## config.mk

```make
export PLATFORM = asap7
export DESIGN_NAME = cardinal_nic_driver_flat
export DESIGN_NICKNAME = d
export VERILOG_FILES = /design/src/rtl/cardinal_nic_driver_if.sv /design/src/rtl/cardinal_nic_driver.sv /design/src/flat_wrapper.sv
export SDC_FILE = /design/constraint.sdc
export NUM_CORES = 1
export LEC_CHECK = 0
export BUFFER_PORTS_ARGS = -buffer_cell BUFx4_ASAP7_75t_R
export CORE_UTILIZATION = 59
export CORNER = WC
export DETAILED_ROUTE_END_ITERATION = 8
export PLACE_DENSITY = 0.84
export RECOVER_POWER = 100
export SYNTH_ARGS = -nofsm -noshare
export SYNTH_HDL_FRONTEND = slang
export SYNTH_SLANG_ARGS = --single-unit
```

## constraint.sdc

```tcl
# times in ps, capacitances in fF
create_clock -name clk -period 1360 [get_ports clk]
set_input_delay 0 -clock clk [delete_from_list [all_inputs] [get_ports clk]]
set_output_delay 0 -clock clk [all_outputs]
set_load 2 [all_outputs]
```

## src/rtl/cardinal_nic_driver_if.sv

```systemverilog
// NIC register-port bundle: the driver is the master, the NIC (or its model) is the slave.
interface cardinal_nic_driver_if;
    logic [0:1]  addr_nic;
    logic [0:63] din_nic;
    logic [0:63] dout_nic;
    logic        nicEn;
    logic        nicWrEn;

    modport master (
        output addr_nic,
        output din_nic,
        output nicEn,
        output nicWrEn,
        input  dout_nic
    );

    modport slave (
        input  addr_nic,
        input  din_nic,
        input  nicEn,
        input  nicWrEn,
        output dout_nic
    );
endinterface

```

## src/rtl/cardinal_nic_driver.sv

```systemverilog
// Polled NIC driver: interleaves sending tx_count packets and receiving rx_expect packets.
// Optional idle-timeout abort is compiled in with `define NIC_DRV_TIMEOUT_EN.
module cardinal_nic_driver (
    input  logic                   clk,
    input  logic                   reset,
    input  logic                   start,
    input  logic [0:7]             tx_count,
    input  logic [0:7]             rx_expect,
    input  logic [0:31]            tx_hdr,
    input  logic [0:31]            tx_seed,
    cardinal_nic_driver_if.master  nic,
    output logic                   busy,
    output logic                   done,
    output logic [0:7]             tx_sent,
    output logic [0:7]             rx_count,
    output logic [0:63]            rx_last,
    output logic [0:31]            rx_sum,
    output logic                   timeout_err
);

    typedef enum logic [2:0] {
        S_IDLE    = 3'd0,
        S_RX_POLL = 3'd1,
        S_RECV    = 3'd2,
        S_TX_POLL = 3'd3,
        S_SEND    = 3'd4,
        S_DONE    = 3'd5
    } state_t;

    state_t      r_state;
    state_t      w_next_state;

    logic [0:7]  r_tx_count;
    logic [0:7]  r_rx_expect;
    logic [0:31] r_tx_hdr;
    logic [0:31] r_tx_seed;
    logic [0:7]  r_tx_sent;
    logic [0:7]  r_rx_count;
    logic [0:63] r_rx_last;
    logic [0:31] r_rx_sum;
    logic        r_busy;
    logic        r_done;

    logic        w_start_run;
    logic        w_all_done;
    logic        w_rx_more;
    logic        w_tx_more;
    logic        w_status_full;
    logic        w_timeout_hit;

    logic [0:1]  w_addr;
    logic [0:63] w_din;
    logic        w_en;
    logic        w_wr_en;

    function automatic logic [0:31] payload_word(input logic [0:31] seed, input logic [0:7] idx);
        payload_word = seed + {24'd0, idx};
    endfunction

    assign w_start_run   = start && ((r_state == S_IDLE) || (r_state == S_DONE));
    assign w_all_done    = (r_rx_count == r_rx_expect) && (r_tx_sent == r_tx_count);
    assign w_rx_more     = (r_rx_count < r_rx_expect);
    assign w_tx_more     = (r_tx_sent < r_tx_count);
    assign w_status_full = nic.dout_nic[63];

`ifdef NIC_DRV_TIMEOUT_EN
    logic [15:0] r_idle_cnt;
    logic        r_timeout_err;
    logic        w_idle_cycle;

    assign w_idle_cycle  = (r_state == S_RX_POLL) || (r_state == S_TX_POLL);
    // FFFE here means this is the 65535th consecutive idle busy cycle.
    assign w_timeout_hit = w_idle_cycle && (r_idle_cnt == 16'hFFFE);
    assign timeout_err   = r_timeout_err;

    // Idle counter: cleared by progress (RECV/SEND) or a new run, saturates at all-ones.
    always_ff @(posedge clk or negedge reset) begin
        if (!reset) begin
            r_idle_cnt <= 16'd0;
        end else if (w_start_run || (r_state == S_RECV) || (r_state == S_SEND)) begin
            r_idle_cnt <= 16'd0;
        end else if (w_idle_cycle && (r_idle_cnt != 16'hFFFF)) begin
            r_idle_cnt <= r_idle_cnt + 16'd1;
        end
    end

    // Sticky abort flag, cleared only by a new run.
    always_ff @(posedge clk or negedge reset) begin
        if (!reset) begin
            r_timeout_err <= 1'b0;
        end else if (w_start_run) begin
            r_timeout_err <= 1'b0;
        end else if (w_timeout_hit && !w_all_done) begin
            r_timeout_err <= 1'b1;
        end
    end
`else
    assign w_timeout_hit = 1'b0;
    assign timeout_err   = 1'b0;
`endif

    // State register.
    always_ff @(posedge clk or negedge reset) begin
        if (!reset) begin
            r_state <= S_IDLE;
        end else begin
            r_state <= w_next_state;
        end
    end

    // Next-state decode.
    always_comb begin
        w_next_state = r_state;
        case (r_state)
            S_IDLE: begin
                if (start) w_next_state = S_RX_POLL;
                else       w_next_state = S_IDLE;
            end
            S_RX_POLL: begin
                if (w_all_done)                      w_next_state = S_DONE;
                else if (w_timeout_hit)              w_next_state = S_DONE;
                else if (w_status_full && w_rx_more) w_next_state = S_RECV;
                else if (w_tx_more)                  w_next_state = S_TX_POLL;
                else                                 w_next_state = S_RX_POLL;
            end
            S_RECV: begin
                w_next_state = S_RX_POLL;
            end
            S_TX_POLL: begin
                if (w_timeout_hit)       w_next_state = S_DONE;
                else if (!w_status_full) w_next_state = S_SEND;
                else                     w_next_state = S_RX_POLL;
            end
            S_SEND: begin
                w_next_state = S_RX_POLL;
            end
            S_DONE: begin
                if (start) w_next_state = S_RX_POLL;
                else       w_next_state = S_DONE;
            end
            default: begin
                w_next_state = S_IDLE;
            end
        endcase
    end

    // NIC access decode; RX_POLL skips its read once both targets are met.
    always_comb begin
        w_addr  = 2'b00;
        w_din   = 64'd0;
        w_en    = 1'b0;
        w_wr_en = 1'b0;
        case (r_state)
            S_RX_POLL: begin
                w_addr = 2'b01;
                w_en   = !w_all_done;
            end
            S_RECV: begin
                w_addr = 2'b00;
                w_en   = 1'b1;
            end
            S_TX_POLL: begin
                w_addr = 2'b11;
                w_en   = 1'b1;
            end
            S_SEND: begin
                w_addr  = 2'b10;
                w_en    = 1'b1;
                w_wr_en = 1'b1;
                w_din   = {r_tx_hdr, payload_word(r_tx_seed, r_tx_sent)};
            end
            default: begin
                w_addr = 2'b00;
            end
        endcase
    end

    // Gating with reset lets an abort cut the bus access without waiting for the flop.
    assign nic.addr_nic = reset ? w_addr : 2'b00;
    assign nic.nicEn    = w_en && reset;
    assign nic.nicWrEn  = w_wr_en && reset;
    assign nic.din_nic  = (w_wr_en && reset) ? w_din : 64'd0;

    // Run parameters and result accumulators.
    always_ff @(posedge clk or negedge reset) begin
        if (!reset) begin
            r_tx_count  <= 8'd0;
            r_rx_expect <= 8'd0;
            r_tx_hdr    <= 32'd0;
            r_tx_seed   <= 32'd0;
            r_tx_sent   <= 8'd0;
            r_rx_count  <= 8'd0;
            r_rx_last   <= 64'd0;
            r_rx_sum    <= 32'd0;
        end else if (w_start_run) begin
            r_tx_count  <= tx_count;
            r_rx_expect <= rx_expect;
            r_tx_hdr    <= tx_hdr;
            r_tx_seed   <= tx_seed;
            r_tx_sent   <= 8'd0;
            r_rx_count  <= 8'd0;
            r_rx_last   <= 64'd0;
            r_rx_sum    <= 32'd0;
        end else begin
            case (r_state)
                S_RECV: begin
                    r_rx_last  <= nic.dout_nic;
                    r_rx_sum   <= r_rx_sum ^ nic.dout_nic[32:63];
                    r_rx_count <= r_rx_count + 8'd1;
                end
                S_SEND: begin
                    r_tx_sent <= r_tx_sent + 8'd1;
                end
                default: begin
                    r_tx_sent <= r_tx_sent;
                end
            endcase
        end
    end

    // Status flags track the state being entered, so they line up with it.
    always_ff @(posedge clk or negedge reset) begin
        if (!reset) begin
            r_busy <= 1'b0;
            r_done <= 1'b0;
        end else begin
            r_busy <= (w_next_state == S_RX_POLL) || (w_next_state == S_RECV) ||
                      (w_next_state == S_TX_POLL) || (w_next_state == S_SEND);
            r_done <= (w_next_state == S_DONE);
        end
    end

    assign busy     = r_busy;
    assign done     = r_done;
    assign tx_sent  = r_tx_sent;
    assign rx_count = r_rx_count;
    assign rx_last  = r_rx_last;
    assign rx_sum   = r_rx_sum;

endmodule

```

## src/flat_wrapper.sv

```systemverilog
// flat-port wrapper written by rule: the top's interface ports become plain ports
module cardinal_nic_driver_flat 
  (clk, reset, start, tx_count, rx_expect, tx_hdr, tx_seed, busy, done, tx_sent, rx_count, rx_last, rx_sum, timeout_err, nic_addr_nic, nic_din_nic, nic_nicEn, nic_nicWrEn, nic_dout_nic);
  cardinal_nic_driver_if nic_i ();
  input  logic clk;
  input  logic reset;
  input  logic start;
  input  logic [0:7] tx_count;
  input  logic [0:7] rx_expect;
  input  logic [0:31] tx_hdr;
  input  logic [0:31] tx_seed;
  output logic busy;
  output logic done;
  output logic [0:7] tx_sent;
  output logic [0:7] rx_count;
  output logic [0:63] rx_last;
  output logic [0:31] rx_sum;
  output logic timeout_err;
  output wire logic [$bits(nic_i.addr_nic)-1:0] nic_addr_nic;
  output wire logic [$bits(nic_i.din_nic)-1:0] nic_din_nic;
  output wire logic [$bits(nic_i.nicEn)-1:0] nic_nicEn;
  output wire logic [$bits(nic_i.nicWrEn)-1:0] nic_nicWrEn;
  input wire logic [$bits(nic_i.dout_nic)-1:0] nic_dout_nic;
  assign nic_addr_nic = nic_i.addr_nic;
  assign nic_din_nic = nic_i.din_nic;
  assign nic_nicEn = nic_i.nicEn;
  assign nic_nicWrEn = nic_i.nicWrEn;
  assign nic_i.dout_nic = nic_dout_nic;
  cardinal_nic_driver u_core (.clk(clk), .reset(reset), .start(start), .tx_count(tx_count), .rx_expect(rx_expect), .tx_hdr(tx_hdr), .tx_seed(tx_seed), .nic(nic_i), .busy(busy), .done(done), .tx_sent(tx_sent), .rx_count(rx_count), .rx_last(rx_last), .rx_sum(rx_sum), .timeout_err(timeout_err));
endmodule
```

---- After elaboration in Yosys (flattened, before gate mapping) ----
Index checks and enable logic that the tools add are counted.
storage, ports and cells
  flip-flop bits (word level) ............. 197
  latch bits .............................. 0
  memory bits (writable) .................. 0
  memory bits (read-only) ................. 0
  input port bits ......................... 147
  output and inout port bits .............. 183
  logic and storage cells ................. 65
  memories ................................ 0
cells by class
  $add $sub $neg .......................... 3
  multiply operators ...................... 0
  divide/modulo/power cells ............... 0
  order comparisons ....................... 2
  eq/ne operators ......................... 12
  shift operators ......................... 0
  muxes and demuxes ....................... 21
  bitwise operators ....................... 1
  reduce and logical (&&, ||, !) cells .... 15
operators with widths
  operator               number
  $mux W64               4
  $mux W32               2
  $add A32 B8 Y32        1
  $mux W8                4
  $xor A32 B32 Y32       1
  $add A8 B1 Y8 const B  2
  $eq A8 B8 Y1           2
  $lt A8 B8 Y1           2
  $pmux W3 S5            1
  $eq A3 B2 Y1 const B   4
  $eq A3 B3 Y1 const B   4
  $mux W3                4
  $eq A3 B1 Y1 const B   2
  $pmux W2 S3            1
  $logic_and A1 B1 Y1    5
  $logic_or A1 B1 Y1     4
  $mux W2                2
  $reduce_bool A2 Y1     2
  $logic_not A3 Y1       1
  $reduce_or A3 Y1       1
  $mux W1                2
  $pmux W1 S2            1
  $reduce_or A2 Y1       1
  $logic_not A1 Y1       1

---- Depth between registers and ports, before layout ----
Gate-level depths: netlist of the first run.
  depth after elaboration ................. 9
  depth in mapped cells ................... 9
  gate-level depth less buffers ........... 6

---- Worst setup path before layout of the first run ----
Ideal clock, no wire load.
  path type ............................... register -> output
  start point ............................. register u_core.r_tx_seed[15] (netlist name)
  end point ............................... output port nic_din_nic[31]
  arrival ................................. 506.0 ps
  data required time ...................... 1360.0 ps
  setup slack ............................. 854.0 ps
  stages on the path, launching flop included .. 8
  buffers on the path ..................... 1
  path through ............................ DFFASRHQNx1 -> OR5x1 -> BUFx6f -> OR3x1 -> OR5x1 -> OR3x1 -> OR3x1 -> AND3x2
on the way
  cells in the longest elaborated chain, start to end .. 3
ends and longest elaborated chain
  element                   line                        RTL
  start: declaration        cardinal_nic_driver.sv:36   logic [0:31] r_tx_seed;
  start signal: assignment  cardinal_nic_driver.sv:199  r_tx_seed <= tx_seed;
  $add A32 B8 Y32           cardinal_nic_driver.sv:57   payload_word = seed + {24'd0, idx};
  $mux W64                  cardinal_nic_driver.sv:153  case (r_state)
  $mux W64                  cardinal_nic_driver.sv:182  assign nic.din_nic = (w_wr_en && reset) ? w_din : 64'd0;
  end: declaration          flat_wrapper.sv:20          output wire logic [$bits(nic_i.din_nic)-1:0] nic_din_nic;
Every way passes these cells.

---- Final worst setup path of the first run ----
  start point ............................. register u_core.r_state[0]
  end point ............................... register u_core.r_tx_count[3] (netlist name)
on the way
  cells in the longest elaborated chain, start to end .. 3
  elaborated cells between the ends (all ways) .. 4
  those cells by class .................... 1 x eq/ne; 3 x reduce/logical
ends and longest elaborated chain
  element                                           line                        RTL
  start: declaration                                cardinal_nic_driver.sv:30   state_t r_state;
  start signal: assignment                          cardinal_nic_driver.sv:107  r_state <= w_next_state;
  $eq A3 B3 Y1 or $logic_not A3 Y1 (tied branches)  cardinal_nic_driver.sv:60   assign w_start_run = start && ((r_state == S_IDLE) || (r_state == S_DONE));
  $logic_or A1 B1 Y1 (*)                            cardinal_nic_driver.sv:60
  $logic_and A1 B1 Y1 (*)                           cardinal_nic_driver.sv:60
  end signal: assignment                            cardinal_nic_driver.sv:196  r_tx_count <= tx_count;
  end: declaration                                  cardinal_nic_driver.sv:33   logic [0:7] r_tx_count;
Every way passes the cells marked *; elsewhere a longest branch is shown, timed or not.
A chain may end at the register's enable or synchronous reset.

==> key figures, run 1 <==
Power and ir drop
  – VDD IR max: 2.33 mV
  – PD cells: 3240 nW/um^2
  – Power Internal: 0.484 mW
  – Sequential share of power: 33.9%
  – Leakage: 2860 nW
  – Switching Fraction: 36.3%
  – Logic pwr share: 52.1%
  – Net Sw Power: 0.278 mW
  – Final Power: 0.764 mW
  – Clock network power share: 14.0%

Timing
  – Pins Over Slew Limit: 399
  – Setup Skew: 13.8 ps
  – Setup tns final: 0 ps
  – Worst-Margin Slew: 624 ps
  – Final setup vio count: 0
  – Period Utilization, post-route: 64.2%
  – RSZ-0062 raised after global routing: no
  – Tmin final: 873 ps
  – Slew margin rel.: -95.1%
  – Peak Freq: 1.14 GHz
  – Final Hold Fails: 0

CTS
  – H-tree depth: 4
  – CTS clock-pin slew for the worst setup and hold paths: 29 ps
  – Num Clock Sinks: 197
  – Worst-Skew Late Latency: 131 ps
  – Hold buffers post-CTS: 344
  – TritonCTS clock tree: built
  – Root buf cell: BUFx4
  – Buffer depth of the longest clock path: 2
  – CTS buffer count: 17
  – Postcts setup bufs: 0

Synth
  – Post-synthesis cell area: 157 sq um
  – Post-Syn Area per Cell: 0.139 sq um
  – Netlist cell types: 35
  – Register area share after synthesis: 47.7%
  – Post-synth top cells: 197 x DFFASRHQNx1, 148 x INVx1, 133 x AO21x1
  – Main synth FF type: DFFASRHQNx1
  – Seq cells post-synth: 197
  – Post-synth top area cell: DFFASRHQNx1
  – Post-synth top area share: 47.7%
  – Top cells by area, synth: DFFASRHQNx1 48%, AO21x1 7.4%, AND2x2 6.4%
  – Post-synthesis async set-or-reset flop share: 100%
  – Mapped Cells: 1130
  – Synth warnings: 1
  – Most common cell in the synthesized netlist: DFFASRHQNx1

Floorplanning
  – Initial Utilization: 59.5%
  – Die height: 18.3 microns
  – Ports: 330
  – Die area: 335 sq um
  – Core Region: 263 sq um
  – Core Rows: 60
  – Die Width: 18.3 microns

Placed design
  – I/O Buffers: 328
  – GPL Wtd Cong: 0.573
  – Placed instance area: 195 sq um
  – Dpl hpwl: 2530 microns

Routing
  – DRT Pass-1 Iters: 4
  – Drt first-iter violations: 471
  – ANT nets after route: 0
  – M4 wire len: 634 microns
  – Via-to-Cell Ratio: 6.71
  – Routed WL: 4780 microns
  – DRC viols: 0
  – WL M2: 1270 microns
  – DR vias: 14748
  – Avg WL per Cell: 2.17 microns
  – DR WL M3: 2520 microns

Global route
  – Vias in the first global route: 12786
  – Pin count of the biggest net entering global routing: 90
  – Grt ovf: 0
  – First-pass GRT wire length: 6400 microns
  – Gr usage total: 14.5%

Finish
  – Final cell utilization of the core: 89.7%
  – Share of cells above drive strength 1: 53.8%
  – Design Area, Final: 236 sq um
  – ANT cells: 0
  – Final net count: 2213
  – Area Growth Syn to Fin: 50.7%

Critical path
  – Crit path max fanout: 86
  – Critical Path Max Stage Delay: 290 ps
  – WP data arrival: 966 ps
  – Cell Chain, Critical Path: INVx1 -> NAND2x1 -> AND3x1 -> OA21x2 -> BUFx2 -> AND2x2 -> BUFx2 -> AO21x1
  – CP startpoint kind: register
  – Slowest cell on crit path: BUFx2
  – Type of destination of the critical path: register
  – Critical path class: register to register
  – Required time worst endpoint: 1453 ps
  – Worst path most repeated cell: BUFx2

Job
  – Max-cap violations: 0

Outcome
  – Outcome: complete, but fails checks
  – Violated checks: slew limit

Hold path
  – HP Class: input port to register
-- layer usage --
layer | up-vias | GRT usage [%] | share of wire [%]
M1 | 5254 | - | -
M2 | 7624 | 30.5 | 27
M3 | 1550 | 31.3 | 53
M4 | 314 | 4.12 | 13
M5 | 4 | 5.13 | 7.3
M6 | 2 | 0 | 0.021
M7 | - | 0 | 0
-- registers in the layout, indices dropped and copies added (netlist names) --
signal,count
u_core.tx_sent,8
u_core.r_tx_hdr,32
u_core.r_tx_seed,32
u_core.rx_last,64
u_core.busy,1
u_core.rx_count,8
u_core.r_tx_count,8
u_core.r_rx_expect,8
u_core.done,1
u_core.rx_sum,32
u_core.r_state,3
-- power by group through the flow --
| stage | registers, mW | logic (mW) | clock network, mW |
|---|---|---|---|
| final | 0.259 | 0.398 | 0.107 |
| after global routing | 0.261 | 0.413 | 0.110 |
| after CTS | 0.254 | 0.374 | 0.106 |
| after detailed placement | 0.256 | 0.316 | 0 |
| after global placement | 0.255 | 0.311 | 0 |
| after floorplan | 0.246 | 0.259 | 0 |
-- cell families after synthesis --
logic type / after synthesis / share of synthesized area [%]
AOI/OAI and AO/OA: 242 / 15.8
xor gates and xnor gates: 52 / 5.32
buffers and inverters: 258 / 9.47
adders and majority gates: 6 / 0.503
other: 2 / 0.0558
and+or+nand+nor: 373 / 21.2
DFF: 197 / 47.7
-- final cells by class --
class                      instances  area [sq um]
clock buffer                      20          3.72
clock inverter                    12          1.91
fill                             857          27.2
inverter                         148          6.47
multi-input combinational        673          67.0
sequential                       197          74.7
tap                              120          3.50
tie                              198          8.66
timing repair buffer             831          70.1
-- worst paths after layout --
path | from | end | slack, ps | cells past startpoint
hold reg to reg | u_core.r_rx_expect[7] | u_core.r_rx_expect[7] | 116 | 2
setup / recovery | u_core.r_state[0] | u_core.r_tx_count[3] | 487 | 8
setup reg to reg | u_core.r_state[0] | u_core.r_tx_count[3] | 487 | 8
hold / removal | nic_dout_nic[1] | u_core.rx_sum[30] | 4 | 6
max in group asynchronous | reset | u_core.r_rx_expect[3] | 1052 | 6
min in group asynchronous | reset | u_core.rx_sum[21] | 83 | 6
-- stage by stage --
stage / std cells / worst slack, ps / hold slack (ps)
5_1_grt: 2199 / 462 / 2.88
6_report: 2199 / 487 / 4.39
2_1_floorplan: 1326 / 854 / -28.2
3_5_place_dp: 1675 / 702 / 24.2
4_1_cts: 2051 / 599 / -61.1
3_3_place_gp: 1675 / 717 / 24.9
-- cell usage in the layout (no fill, tap or decap), types with 6 or more instances in the layout --
cell	n
AO22x1	6
AO21x1	135
XOR2x2	13
BUFx10	17
OR5x1	6
DFFASRHQNx1	197
NOR2x1	103
MAJx2	6
OR4x1	12
AND3x1	37
OR2x2	13
BUFx2	505
OR3x1	31
INVx1	148
NAND2x1	50
TIEHIx1	197
XNOR2x2	39
BUFx4	328
AOI21x1	7
AND2x2	114
OA21x2	13
OA211x2	48
OAI21x1	20
-- critical path: cells and delay by family, from the launching register on --
| family | cells | cell delay, ps |
|---|---|---|
| simple gates | 3 | 180 |
| buf+inv | 3 | 390 |
| compound gates | 2 | 125 |
| flops | 1 | 130 |
(Power assumes the default switching activity.)
==> run 2, diff against run 1 <==
--- a/config.mk
+++ b/config.mk
@@ -6,10 +6,10 @@
 export NUM_CORES = 1
 export LEC_CHECK = 0
 export BUFFER_PORTS_ARGS = -buffer_cell BUFx4_ASAP7_75t_R
-export CORE_UTILIZATION = 59
+export CORE_UTILIZATION = 49
 export CORNER = WC
 export DETAILED_ROUTE_END_ITERATION = 8
-export PLACE_DENSITY = 0.84
+export PLACE_DENSITY = 0.75
 export RECOVER_POWER = 100
 export SYNTH_ARGS = -nofsm -noshare
 export SYNTH_HDL_FRONTEND = slang
==> constraint.sdc (replaced) <==
# times in ps, capacitances in fF
create_clock -name clk -period 785 [get_ports clk]
set_input_delay 0 -clock clk [delete_from_list [all_inputs] [get_ports clk]]
set_output_delay 0 -clock clk [all_outputs]
set_load 2 [all_outputs]
==> run 2 against run 1 <==
The run still ends with slew limit unresolved. Total power grew 69%. Hold slack better by 3.1 ps. Sequential cell count unchanged. Clock skew is 3.7 ps lower. Largest cell class unchanged. Critical path depth decreased by 1. Non-clock buffer count is 10 higher. Clock power increased by 62%. Sequential power grew 71%. Register-to-register slack worse by 420 ps.
==> key figures, run 2 (same netlist as run 1, synthesis figures left out) <==
Floorplanning
  – Core Rows: 65 (+8.3%)
  – Initial Utilization: 50.1% (-9.4 points)
  – Ports: 330 (unchanged)
  – Die Width: 19.9 microns (+8.7%)
  – Die height: 19.9 microns (+8.7%)
  – Core Region: 313 sq um (+19%)
  – Die area: 395 sq um (+18%)

Finish
  – Commonest non-fill, non-tap cell in the layout: BUFx2
  – Commonest non-fill, non-tap cells in the layout: 513 x BUFx2, 328 x BUFx4, 197 x DFFASRHQNx1, 197 x TIEHIx1, 148 x INVx1
  – Final net count: 2223 (+0.45%)
  – Filler instances: 1434 (+67%)
  – Share of cells above drive strength 1: 54.1% (+0.32 points)
  – Design Area, Final: 237 sq um (+0.50%)
  – ANT cells: 0 (unchanged)
  – Finished Layout Cells: 2219 (+0.91%)
  – Area Growth Syn to Fin: 51.5%
  – Max reg flops: 64 (unchanged)
  – Final cell utilization of the core: 75.9% (-14 points)

Outcome
  – Outcome: complete, but fails checks
  – Violated checks: slew limit

Timing
  – Slew margin rel.: -93.5% (+1.6 points)
  – Worst-Margin Slew: 619 ps (-5.14 ps)
  – Min Hold Slack: 7.53 ps (+3.14 ps)
  – RSZ-0062 raised after global routing: no
  – Period Utilization, post-route: 95.4%
  – Setup tns final: 0 ps (unchanged)
  – Setup Skew: 10.0 ps (-3.71 ps)
  – Final Hold Fails: 0 (unchanged)
  – Tmin final: 749 ps
  – Final setup vio count: 0 (unchanged)
  – Pins Over Slew Limit: 337 (-16%)
  – Peak Freq: 1.34 GHz
  – Final Worst Setup Slack: 36.1 ps (-450 ps)

Hold path
  – Hold Startpoint: nic_dout_nic[11]
  – Hold Crit Depth: 6 (unchanged)
  – HP Class: input port to register
  – Hold EP: u_core.rx_sum[20]

Global route
  – Gr usage total: 11.9% (-2.6 points)
  – Pin count of the biggest net entering global routing: 108 (+20%)
  – Vias in the first global route: 12439 (-2.7%)
  – First-pass GRT wire length: 6030 microns (-5.8%)
  – Grt ovf: 0 (unchanged)

Placed design
  – Place WS: 184 ps (-518 ps)
  – Dpl hpwl: 2580 microns (+2.0%)
  – GPL Wtd Cong: 0.592 (+3.3%)
  – Placed Instances: 1687 (+0.72%)
  – I/O Buffers: 328 (unchanged)
  – Placed instance area: 196 sq um (+0.42%)

Routing
  – M4 wire len: 547 microns (-14%)
  – DR WL M3: 2090 microns (-17%)
  – Drt first-iter violations: 403 (-14%)
  – DRC viols: 0 (unchanged)
  – Routed WL: 4140 microns (-13%)
  – DR vias: 14084 (-4.5%)
  – Avg WL per Cell: 1.86 microns (-14%)
  – DRT Pass-1 Iters: 4 (unchanged)
  – ANT nets after route: 0 (unchanged)
  – WL M2: 1300 microns (+2.0%)
  – Via-to-Cell Ratio: 6.35 (-5.4%)

CTS
  – Postcts setup bufs: 0 (unchanged)
  – Worst-Skew Late Latency: 131 ps (about the same)
  – Num Clock Sinks: 197 (unchanged)
  – CTS clock-pin slew for the worst setup and hold paths: 27 ps (-2 ps)
  – H-tree depth: 4 (unchanged)
  – Hold buffers post-CTS: 345 (+0.29%)
  – Buffer depth of the longest clock path: 2 (unchanged)
  – Root buf cell: BUFx4
  – CTS buffer count: 17 (unchanged)
  – TritonCTS clock tree: built

Job
  – Max-cap violations: 0 (unchanged)

Critical path
  – Cell Chain, Critical Path: XNOR2x2 -> OR4x1 -> AO21x2 -> AO21x2 -> OR3x1 -> OA211x2 -> BUFx4
  – Depth of the worst register-to-register path: 8 (unchanged)
  – Type of destination of the critical path: output pin
  – Critical path class: register to output pin
  – Slowest cell on crit path: DFFASRHQNx1
  – Worst path most repeated cell: AO21x2
  – FF-to-FF setup slack: 69 ps (-418 ps)
  – FF-to-FF Start: u_core.r_state[0]
  – Critical Path Max Stage Delay: 150 ps (-140 ps)
  – Critical R2R Capture: u_core.r_tx_hdr[3]
  – WP data arrival: 749 ps (-217 ps)
  – Required time worst endpoint: 785 ps (-668 ps)
  – CP startpoint kind: register
  – Crit path max fanout: 22 (-74%)

Power and ir drop
  – Final Power: 1.29 mW (+69%)
  – PD cells: 5440 nW/um^2 (+68%)
  – Leakage: 2870 nW (+0.32%)
  – VDD IR max: 2.46 mV (+5.8%)
run 2: area by class of cell:
cell class / count / area [sq um] / area share, %
multi-input cells: 673 / 67.1 / 28.3
clock buffers: 18 / 3.44 / 1.45
inverters: 148 / 6.47 / 2.73
flip-flops and latches: 197 / 74.7 / 31.5
tie cells: 198 / 8.66 / 3.65
well taps: 130 / 3.79 / 1.60
repair buffers: 841 / 70.9 / 29.9
clock inverters: 14 / 2.25 / 0.946
run 2: how the worst max path moves through the flow:
stage / start / end / depth (start not counted)
final: u_core.tx_sent[2] / nic_din_nic[23] / 7
after global routing: u_core.tx_sent[2] / nic_din_nic[23] / 7
after CTS: u_core.tx_sent[2] / nic_din_nic[23] / 7
after detailed placement: u_core.tx_sent[2] / nic_din_nic[23] / 7
after global placement: u_core.tx_sent[2] / nic_din_nic[23] / 7
after floorplan: u_core.r_tx_seed[15] / nic_din_nic[31] / 7
run 2: worst max-delay path, delay by kind of cell (launching register included):
family | cells | cell delay (ps)
flops | 1 | 150
compound gates | 3 | 197
simple gates | 2 | 133
buf+inv | 1 | 46
xor+xnor | 1 | 85
run 2: routing by layer:
layer,share of wire [%],up-vias,GRT usage [%]
M1,-,5274,-
M2,31,7470,25.0
M3,51,1117,24.4
M4,13,223,4.70
M5,4.9,0,4.16
M6,0,0,0
M7,0,-,0
run 2: power by group:
group / total, mW / switching [mW] / internal (mW) / leakage, nW
Sequential: 0.444 / 0.0915 / 0.352 / 433
Clock: 0.173 / 0.0928 / 0.0803 / 95.0
Combinational: 0.675 / 0.270 / 0.402 / 2340
